[config.mk]
export PLATFORM = asap7
export DESIGN_NAME = fir_mac_sequencer
export DESIGN_NICKNAME = d
export VERILOG_FILES = /design/src/rtl/fir_mac_sequencer.sv
export SDC_FILE = /design/constraint.sdc
export NUM_CORES = 1
export LEC_CHECK = 0
export BUFFER_PORTS_ARGS = -buffer_cell BUFx2_ASAP7_75t_R
export CORE_UTILIZATION = 30
export CORNER = WC
export DETAILED_ROUTE_END_ITERATION = 16
export HOLD_SLACK_MARGIN = 5.0
export SYNTH_ARGS = -nofsm -noshare
export SYNTH_HDL_FRONTEND = slang
export SYNTH_SLANG_ARGS = --single-unit
[constraint.sdc]
# times in ps, capacitances in fF
create_clock -name clk -period 1720 [get_ports clk]
set_input_delay 258 -clock clk [delete_from_list [all_inputs] [get_ports clk]]
set_output_delay 258 -clock clk [all_outputs]
set_load 0.5 [all_outputs]
[src/rtl/fir_mac_sequencer.sv]
// FIR read-side sequencer: accepts a sample, shifts it into the delay line,
// sweeps all taps through a MAC, and emits one saturated Q1.15 result.
module fir_mac_sequencer #(
  parameter int LENGTH = 64,
  parameter int WIDTH  = 16,
  parameter int ACC_W  = 2*WIDTH + $clog2(LENGTH)
) (
  input  logic             clk,
  input  logic             rst,
  input  logic             in_valid,
  output logic             in_ready,
  input  logic [WIDTH-1:0] in_data,
  output logic             load,
  output logic [WIDTH-1:0] sample_out,
  output logic [7:0]       counter,
  input  logic [WIDTH-1:0] tap_in,
  input  logic [WIDTH-1:0] coef_in,
  output logic             out_valid,
  input  logic             out_ready,
  output logic [WIDTH-1:0] out_data
);

  typedef enum logic [2:0] {
    IDLE,
    LOAD,
    MAC,
    DRAIN,
    DONE
  } state_t;

  localparam logic [7:0] LAST = 8'(LENGTH - 1);
  localparam logic signed [ACC_W-1:0] MAXV =
    ACC_W'(2**(WIDTH-1) - 1);
  localparam logic signed [ACC_W-1:0] MINV = ~MAXV;

  state_t state, state_nx;

  logic signed [2*WIDTH-1:0] tap_x, coef_x;
  logic signed [2*WIDTH-1:0] prod, prod_nx;
  logic                      prod_valid;
  logic signed [ACC_W-1:0]   acc, prod_ext;
  logic signed [ACC_W-1:0]   final_sum, shifted;
  logic [WIDTH-1:0]          sat;

  always_ff @(posedge clk or posedge rst) begin
    if (rst) state <= IDLE;
    else     state <= state_nx;
  end

  always_comb begin
    state_nx = state;
    unique case (state)
      IDLE:  if (in_valid) state_nx = LOAD;
      LOAD:  state_nx = MAC;
      MAC:   if (counter == LAST) state_nx = DRAIN;
      DRAIN: state_nx = DONE;
      DONE:  if (out_ready) state_nx = IDLE;
      default: state_nx = IDLE;
    endcase
  end

  assign in_ready = (state == IDLE);
  assign load     = (state == LOAD);

  assign tap_x   = {{WIDTH{tap_in[WIDTH-1]}}, tap_in};
  assign coef_x  = {{WIDTH{coef_in[WIDTH-1]}}, coef_in};
  assign prod_nx = tap_x * coef_x;

  assign prod_ext =
    {{(ACC_W-2*WIDTH){prod[2*WIDTH-1]}}, prod};
  assign final_sum = acc + prod_ext;
  assign shifted   = final_sum >>> (WIDTH-1);

  // Truncating shift first, then clamp to the Q1.(WIDTH-1) range.
  always_comb begin
    sat = shifted[WIDTH-1:0];
    if (shifted > MAXV)
      sat = {1'b0, {(WIDTH-1){1'b1}}};
    else if (shifted < MINV)
      sat = {1'b1, {(WIDTH-1){1'b0}}};
  end

  always_ff @(posedge clk or posedge rst) begin
    if (rst) begin
      acc        <= '0;
      prod       <= '0;
      prod_valid <= 1'b0;
      counter    <= '0;
      sample_out <= '0;
      out_valid  <= 1'b0;
      out_data   <= '0;
    end else begin
      unique case (state)
        IDLE: begin
          if (in_valid) sample_out <= in_data;
        end
        LOAD: begin
          acc        <= '0;
          prod_valid <= 1'b0;
          counter    <= '0;
        end
        MAC: begin
          prod       <= prod_nx;
          prod_valid <= 1'b1;
          if (prod_valid) acc <= acc + prod_ext;
          if (counter == LAST) counter <= '0;
          else                 counter <= counter + 8'd1;
        end
        DRAIN: begin
          out_data  <= sat;
          out_valid <= 1'b1;
        end
        DONE: begin
          if (out_ready) out_valid <= 1'b0;
        end
        default: ;
      endcase
    end
  end

endmodule

==> metrics.md, run 1 <==
| Metric | Value |
|---|---|
| Status | `finished clean` |
| Max cap viols | `0` |
| Min Hold Slack | `91.96 ps` |
| Count of pins over their slew limit | `0` |
| Nets | `2589` |
| FF-to-FF path depth | `15` |
| Total grt overflow | `0` |
| RD Place Congestion | `0.5562` |
| Sequential area share after synthesis | `17.03%` |
| Core Rows | `107` |
| Final Skew | `9.205 ps` |
| CTS root buffer | `BUFx8` |
| Via density | `6.494` |
| Mapped cell area | `256.0 um2` |
| Ys async rst share | `100.0%` |
| Placeable core area | `842.4 um2` |
| Post-synth cell types | `43` |
| Crit start category | `input pin` |
| Hold Vio Cnt, Final | `0` |
| Layout Cells excl Fill | `2582` |
| Tmin final | `1635 ps` |
| Hold crit path type | `register to register` |
| PnR worst setup slack | `84.73 ps` |
| Post-Place Setup Slack | `-35.82 ps` |
| Vias in the first global route | `15653` |
| Critical path depth | `26` |
| First-pass GRT wire length | `7.989 mm` |
| Final setup vio count | `0` |
| WP data arrival | `1704 ps` |
| Worst-Skew Late Latency | `113 ps` |
| Cell family with most CP delay | `adder cells` |
| Num CTS Buffers | `17` |
| Worst-path clk slew | `17 ps` |
| Io pins | `95` |
| CP max FO | `8` |
| Tcrit/Tclk final | `95.07%` |
| Hold Buf Count CTS | `0` |
| Most common flop cell mapped by yosys | `DFFASRHQNx1` |
| CP max-delay cell | `FAx1` |
| DRC viols | `0` |
| CP Buf/Inv Count | `4` |
| Fmax | `0.6115 GHz` |
| Worst setup path class | `input pin to register` |
| Hold path cells | `1` |
| Ys Warns | `1` |
| Sink Count | `115` |
| Die span in y | `31.21 um` |
| Dpl cells | `2551` |
| Post-route ant nets | `0` |
| Most common cell after layout, fill and taps aside | `INVx1` |
| Syn_area_per_cell | `0.1183 um2` |
| Routed vias | `16768` |
| Layout cell share with drive strength beyond 1 | `37.64%` |
| Die ar. | `974.3 um2` |
| DP Wirelength | `3.957 mm` |
| Synth Register Bits | `115` |
| I/O Buffers | `94` |
| 1st-iter DRT viols | `442` |
| Rel. slew slack | `15.40%` |
| Cell mode on critical path | `FAx1` |
| TritonCTS clock tree | `done` |
| Routed WL | `4.826 mm` |
| Initial Utilization | `30.39%` |
| Most frequent cells in the layout | `474 x INVx1, 276 x AND2x2, 235 x FAx1` |
| Antenna Cells | `0` |
| Setup TNS | `0 ps` |
| Largest net degree at the start of global routing | `63` |
| Layout area overhead | `7.893%` |
| Mapped Cells | `2165` |
| Cts repair resizes | `0` |
| DRT Pass-1 Iters | `4` |
| Die W | `31.21 um` |
| Worst path max stage delay | `209 ps` |
| Routed len/inst | `1.869 um` |
| # H-tree levels | `4` |
| Tightest Pin Transition | `270.7 ps` |
| Bufs on Longest Clock Path | `2` |
| CP endpoint kind | `register` |
| Total track usage | `6.209%` |
| Worst EP required | `1789 ps` |
| # Post-CTS Setup Buffers | `0` |
| RSZ-0062 raised after global routing | `no` |
==> flip-flops by register name, summed over array words and instances (netlist names) <==
name        cells
acc            38
prod           32
out_data       16
sample_out     16
counter         8
state           3
out_valid       1
prod_valid      1
==> stage by stage <==
step	utilization [%]	cell area [um2]
floorplan	-	261.0
global placement	31.96	269.2
detailed placement	31.96	269.2
CTS	32.79	276.2
global route	32.79	276.2
finish	32.79	276.2
==> synth_stat cells, types with 44 or more instances <==
cell	count	area share [%]
NOR2x1	81	2.8
OAI21x1	57	2.6
MAJx2	69	3.5
XNOR2x2	96	6.0
AND2x2	276	9.4
DFFASRHQNx1	115	17
OA21x2	81	3.2
AND3x1	60	2.1
AO21x1	70	2.4
BUFx2	117	3.3
INVx1	475	8.1
FAx1	235	19
OR3x1	44	1.5
NAND2x1	89	3.0
XOR2x2	102	6.4
==> layout make-up <==
class,instances,area (um2)
clock inverter,7,0.5395
multi-input combinational,1454,182.7
inverter,475,20.82
clock buffer,24,6.488
timing repair buffer,124,9.215
tap,268,7.815
fill,4073,566.2
sequential,115,43.59
tie,115,5.030
==> worst register-to-register path, stage by stage (launching register included) <==
cell and delay, ps:
DFFASRHQNx1 111, NOR2x1 33, FAx1 43, MAJx2 54, MAJx2 51, OA211x2 56, OA21x2 45, OR3x1 52
AO211x2 42, OA21x2 46, OAI21x1 44, AOI21x1 43, NAND3x1 39, AND5x2 79, OA31x2 83, OA31x2 63
==> worst paths after layout <==
check                           startpoint           end  slack (ps)
worst min register to register  prod_valid    prod_valid          92
worst max-delay path            coef_in[3]      prod[26]          85
max in group asynchronous              rst        acc[4]        1303
min in group asynchronous              rst  out_data[14]         191
worst min-delay path            prod_valid    prod_valid          92
worst max register to register      acc[0]  out_data[10]         802
==> cells by family (layout without fill, tap and decap cells) <==
family,after synthesis,count (layout),share of synthesized area (%)
adders and majority gates,304,304,22.27
xor gates and xnor gates,198,198,12.40
DFF,115,115,17.03
AOI/OAI and AO/OA,319,319,14.55
buffers and inverters,595,630,11.58
and+or+nand+nor,633,633,22.15
other,1,115,0.01708
==> metal layers <==
layer,vias to the layer above,track usage (%),routed length (um)
M1,6290,-,-
M2,9768,16.49,2156
M3,674,11.60,2231
M4,36,1.376,381
M5,0,0.8985,55
M6,0,0,0
M7,-,0,0
Power of run 1 is not shown: default switching activity piles up to over one toggle a cycle in this logic, so the estimate is an artifact.
==> inputs of run 2 (changes only) <==
- CORE_ASPECT_RATIO: default -> 0.7
- GPL_TIMING_DRIVEN: default -> 0
==> run 2 against run 1 <==
Against the previous run:
- register-to-register slack gained 3 ps
- global-route usage grew 0.86 points
- sequential cell count is the same
- utilization grew 0.48 points
- fmax shrank 1.6%
- cell area grew 2.1%
- via count grew 6.0%
- wire length grew 17%
- first-iteration DRC count grew 7.5%
- critical path depth grew 5
- sequential share of layout area shrank 0.32 points
- clock skew shrank 0.15 ps
- critical endpoint unchanged
- highest routed layer unchanged
==> metrics.md, run 2 (synthesis gave the netlist of run 1 again) <==
| Metric | Value |
|---|---|
| Status | `finished clean` |
| Hold crit path type | `register to register` |
| Final setup vio count | `0` |
| CP max-delay cell | `OR5x1` |
| Max cap viols | `0` |
| # H-tree levels | `4` |
| Final Skew | `9.057 ps` |
| CP max FO | `10` |
| Max reg flops | `38` |
| Worst path max stage delay | `89 ps` |
| Worst-path clk slew | `17 ps` |
| Core Rows | `90` |
| Tmin final | `1662 ps` |
| Routed WL | `5.629 mm` |
| DRT Pass-1 Iters | `4` |
| Vias in the first global route | `15636` |
| RD Place Congestion | `0.5957` |
| DRC viols | `0` |
| Tcrit/Tclk final | `96.62%` |
| RSZ-0062 raised after global routing | `no` |
| Total grt overflow | `0` |
| Tightest Pin Transition | `266.1 ps` |
| CTS root buffer | `BUFx8` |
| Final core occ | `33.27%` |
| Placeable core area | `847.7 um2` |
| Cts repair resizes | `0` |
| Die span in y | `26.44 um` |
| Total track usage | `7.069%` |
| Initial Utilization | `30.20%` |
| I/O Buffers | `80` |
| DP Wirelength | `4.725 mm` |
| Worst EP required | `1788 ps` |
| Largest net degree at the start of global routing | `41` |
| Sink Count | `115` |
| Io pins | `95` |
| Via density | `6.777` |
| Worst setup path class | `input pin to register` |
| Largest regs | `acc (38), prod (32)` |
| TritonCTS clock tree | `done` |
| Layout cell share with drive strength beyond 1 | `39.82%` |
| Most frequent cells in the layout | `474 x INVx1, 276 x AND2x2, 235 x FAx1` |
| Fmax | `0.6017 GHz` |
| Nets | `2673` |
| Count of pins over their slew limit | `0` |
| 1st-iter DRT viols | `475` |
| Routed vias | `17782` |
| Layout area overhead | `10.16%` |
| Num CTS Buffers | `17` |
| Hold Vio Cnt, Final | `0` |
| Biggest register | `acc` |
| Routed len/inst | `2.145 um` |
| Min Hold Slack | `92.25 ps` |
| Cell mode on critical path | `FAx1` |
| Antenna Cells | `0` |
| Bufs on Longest Clock Path | `2` |
| First-pass GRT wire length | `8.828 mm` |
| Die W | `36.92 um` |
| Most common cell after layout, fill and taps aside | `INVx1` |
| Worst-Skew Late Latency | `114 ps` |
| Design area | `282.0 um2` |
| CP endpoint kind | `register` |
| Placed inst area | `274.4 um2` |
| Rel. slew slack | `16.85%` |
| WP data arrival | `1730 ps` |
| Die ar. | `976.1 um2` |
| Crit start category | `input pin` |
| Post-route ant nets | `0` |
## run 2: worst max-delay path: cells and delay by family
kind,cells,cell delay (ps)
AO/OA/AOI/OAI,8,364
adder cells (fa/ha/maj),5,312
buffers and inverters,6,263
AND/OR/NAND/NOR,10,405
XOR/XNOR,2,121
## run 2: what timing repair did
action | 4_1_cts | 5_1_grt
hold buffers | 0 | 0
setup endpoints to repair | 1 | 2
setup buffers | 1 | 4
pin swaps | 1 | 3
## run 2: worst paths after layout
path,cells after the start,to,from,slack (ps)
max in group asynchronous,4,prod[5],rst,1412
setup reg to reg,16,out_data[0],acc[1],806
min in group asynchronous,2,state[0],rst,158
hold / removal,1,prod_valid,prod_valid,92
setup / recovery,31,prod[26],tap_in[3],58
hold reg to reg,1,prod_valid,prod_valid,92
## run 2: final cells by class
class	count	area, um2
Tie cell	115	5.030
Sequential cell	115	43.59
Fill cell	4022	565.6
Buffer	120	8.879
Inverter	475	20.82
Tap cell	226	6.590
Timing Repair Buffer	88	7.203
Clock buffer	25	6.721
Multi-Input combinational cell	1454	182.7
Clock inverter	6	0.4666
## run 2: metrics by stage
step | worst slack [ps] | setup TNS, ps | instances
after floorplan | 55.33 | 0 | 2279
after global placement | -101.9 | -250.7 | 2585
after detailed placement | -110.9 | -280.2 | 2588
after CTS | 43.04 | 0 | 2620
after global routing | 1.434 | 0 | 2624
final | 58.12 | 0 | 2624
## run 2: routing by layer
metal | vias to the layer above | wire length (um) | track usage [%]
M7 | - | 0 | 0
M6 | 0 | 0 | 0
M5 | 0 | 39 | 0.6232
M4 | 42 | 675 | 2.179
M3 | 1024 | 2192 | 11.02
M2 | 10264 | 2722 | 21.19
M1 | 6452 | - | -
Power of run 2 is left out for the same reason.
==> inputs of run 3 (changes only) <==
- CORE_UTILIZATION: 30 -> 55
- PLACE_DENSITY: default -> 0.75
==> run 3 against run 2 <==
Against the previous run:
- highest routed layer unchanged
- setup slack improved by 9.4 ps
- fmax rose by 0.57%
- wire length fell by 4.7%
- via count rose by 3.7%
==> metrics.md, run 3 (synthesis gave the netlist of run 1 again) <==
| Metric | Value |
|---|---|
| Sink Count | `115` |
| RSZ-0062 raised after global routing | `no` |
| Routed WL | `5.363 mm` |
| Hold Vio Cnt, Final | `0` |
| Total track usage | `11.78%` |
| Rel. slew slack | `16.91%` |
| Most frequent cells in the layout | `474 x INVx1, 276 x AND2x2, 235 x FAx1` |
| Die ar. | `557.2 um2` |
| Antenna Cells | `0` |
| # H-tree levels | `4` |
| FF-to-FF path depth | `16` |
| Tmin final | `1652 ps` |
| Placeable core area | `459.0 um2` |
| WP data arrival | `1721 ps` |
| Dpl cells | `2528` |
| Via density | `7.180` |
| Max reg flops | `38` |
| Hold crit path type | `register to register` |
| Final setup vio count | `0` |
| Max cap viols | `0` |
| Largest net degree at the start of global routing | `40` |
| Min Hold Slack | `91.87 ps` |
| Hold path cells | `1` |
| Crit start category | `input pin` |
| Beginning of the worst hold path | `prod_valid` |
| CP max FO | `10` |
| CTS root buffer | `BUFx8` |
| Die W | `27.79 um` |
| CP Buf/Inv Count | `5` |
| Fillcell total | `2333` |
| Reg2Reg Launch Point | `acc[1]` |
| Status | `finished clean` |
| 1st-iter DRT viols | `355` |
| Routed vias | `18432` |
| DRC viols | `0` |
| DRT Pass-1 Iters | `4` |
| First-pass GRT wire length | `8.586 mm` |
| Hold Buf Count CTS | `0` |
| Final Skew | `10.35 ps` |
| Largest regs | `acc (38), prod (32)` |
| Total grt overflow | `0` |
| Layout area overhead | `9.522%` |
| Layout cell share with drive strength beyond 1 | `39.90%` |
| Core Rows | `66` |
| Worst-Skew Late Latency | `113 ps` |
| I/O Buffers | `80` |
| Routed M4 length | `809 um` |
| Worst path max stage delay | `85 ps` |
| Cell mode on critical path | `FAx1` |
| RD Place Congestion | `0.6176` |
| Routed len/inst | `2.089 um` |
| Final core occ | `61.09%` |
| Post-Place Setup Slack | `-111.7 ps` |
| TritonCTS clock tree | `done` |
| Vias in the first global route | `17159` |
| Layout Cells excl Fill | `2567` |
| Worst-path clk slew | `17 ps` |
| Cell family with most CP delay | `simple AND/OR/NAND/NOR gates` |
| Count of pins over their slew limit | `0` |
| Io pins | `95` |
| Tcrit/Tclk final | `96.07%` |
| Worst setup path class | `input pin to register` |
| Worst EP required | `1788 ps` |
| DRT M2 WL | `1.934 mm` |
| Most common cell after layout, fill and taps aside | `INVx1` |
| CP endpoint kind | `register` |
| Nets | `2675` |
| DP Wirelength | `4.511 mm` |
| CP max-delay cell | `OR5x1` |
| Post-route ant nets | `0` |
| Internal reg-to-reg setup slack | `793 ps` |
| DR WL M3 | `2.535 mm` |
| Hold EP | `prod_valid` |
| Critical R2R Capture | `out_data[2]` |
| Fmax | `0.6052 GHz` |
| Bufs on Longest Clock Path | `2` |
| Initial Utilization | `55.78%` |
| Num CTS Buffers | `17` |
| Tightest Pin Transition | `265.9 ps` |
| Biggest register | `acc` |
| Die span in y | `20.05 um` |
| PnR worst setup slack | `67.54 ps` |
| Critical path depth | `31` |
## run 3: changes by cell type in the layout (fill, tap and decap cells not counted), sizes merged
| cell | previous run | this run |
|---|---|---|
| INV | 481 | 484 |
## run 3: worst reg2reg max path, delay by kind of cell, from the launching register on
kind	cells	stage delay, ps
AO/OA/AOI/OAI	8	388
AND/OR/NAND/NOR	3	170
adder cells (fa/ha/maj)	3	152
flip-flops	1	107
buffers and inverters	2	75
## run 3: final cells by class
cell class	instances	area [um2]	area share, %
timing repair buffer	90	7.348	2.621
multi-input combinational	1454	182.7	65.17
sequential	115	43.59	15.55
inverter	475	20.82	7.425
tie	115	5.030	1.794
buffer	120	8.879	3.167
clock inverter	9	0.8165	0.2912
clock buffer	23	6.342	2.262
tap	166	4.841	1.726
## run 3: what timing repair did
item / 4_1_cts / 5_1_grt
setup buffers: 1 / 6
gates resized for setup: 0 / 0
endpoints found under the hold margin: 0 / 0
endpoints found under the setup margin: 1 / 3
pin swaps: 1 / 3
## run 3: per-stage QoR
step	area [um2]	TNS, ps
after floorplan	261.0	0
after detailed placement	272.7	-313.2
after global placement	271.7	-254.7
final	280.4	0
after CTS	279.9	0
after global routing	280.4	0
## run 3: per-layer routing
layer | track usage (%) | vias to the layer above | share of wire, %
M6 | 0 | 0 | 0
M3 | 22.37 | 1416 | 47
M7 | 0 | - | 0
M5 | 1.423 | 0 | 1.5
M2 | 30.64 | 10468 | 36
M4 | 3.379 | 97 | 15
M1 | - | 6451 | -
## run 3: worst max path at each step
| stage | start | slack [ps] | to |
|---|---|---|---|
| 3_5_place_dp | tap_in[2] | -112 | prod[26] |
| 4_1_cts | coef_in[5] | 33 | prod[26] |
| 5_1_grt | tap_in[3] | 15 | prod[26] |
| 6_report | tap_in[3] | 68 | prod[26] |
| 3_3_place_gp | tap_in[2] | -99 | prod[26] |
| 2_1_floorplan | tap_in[2] | 55 | prod[26] |
Power of run 3 is left out for the same reason.
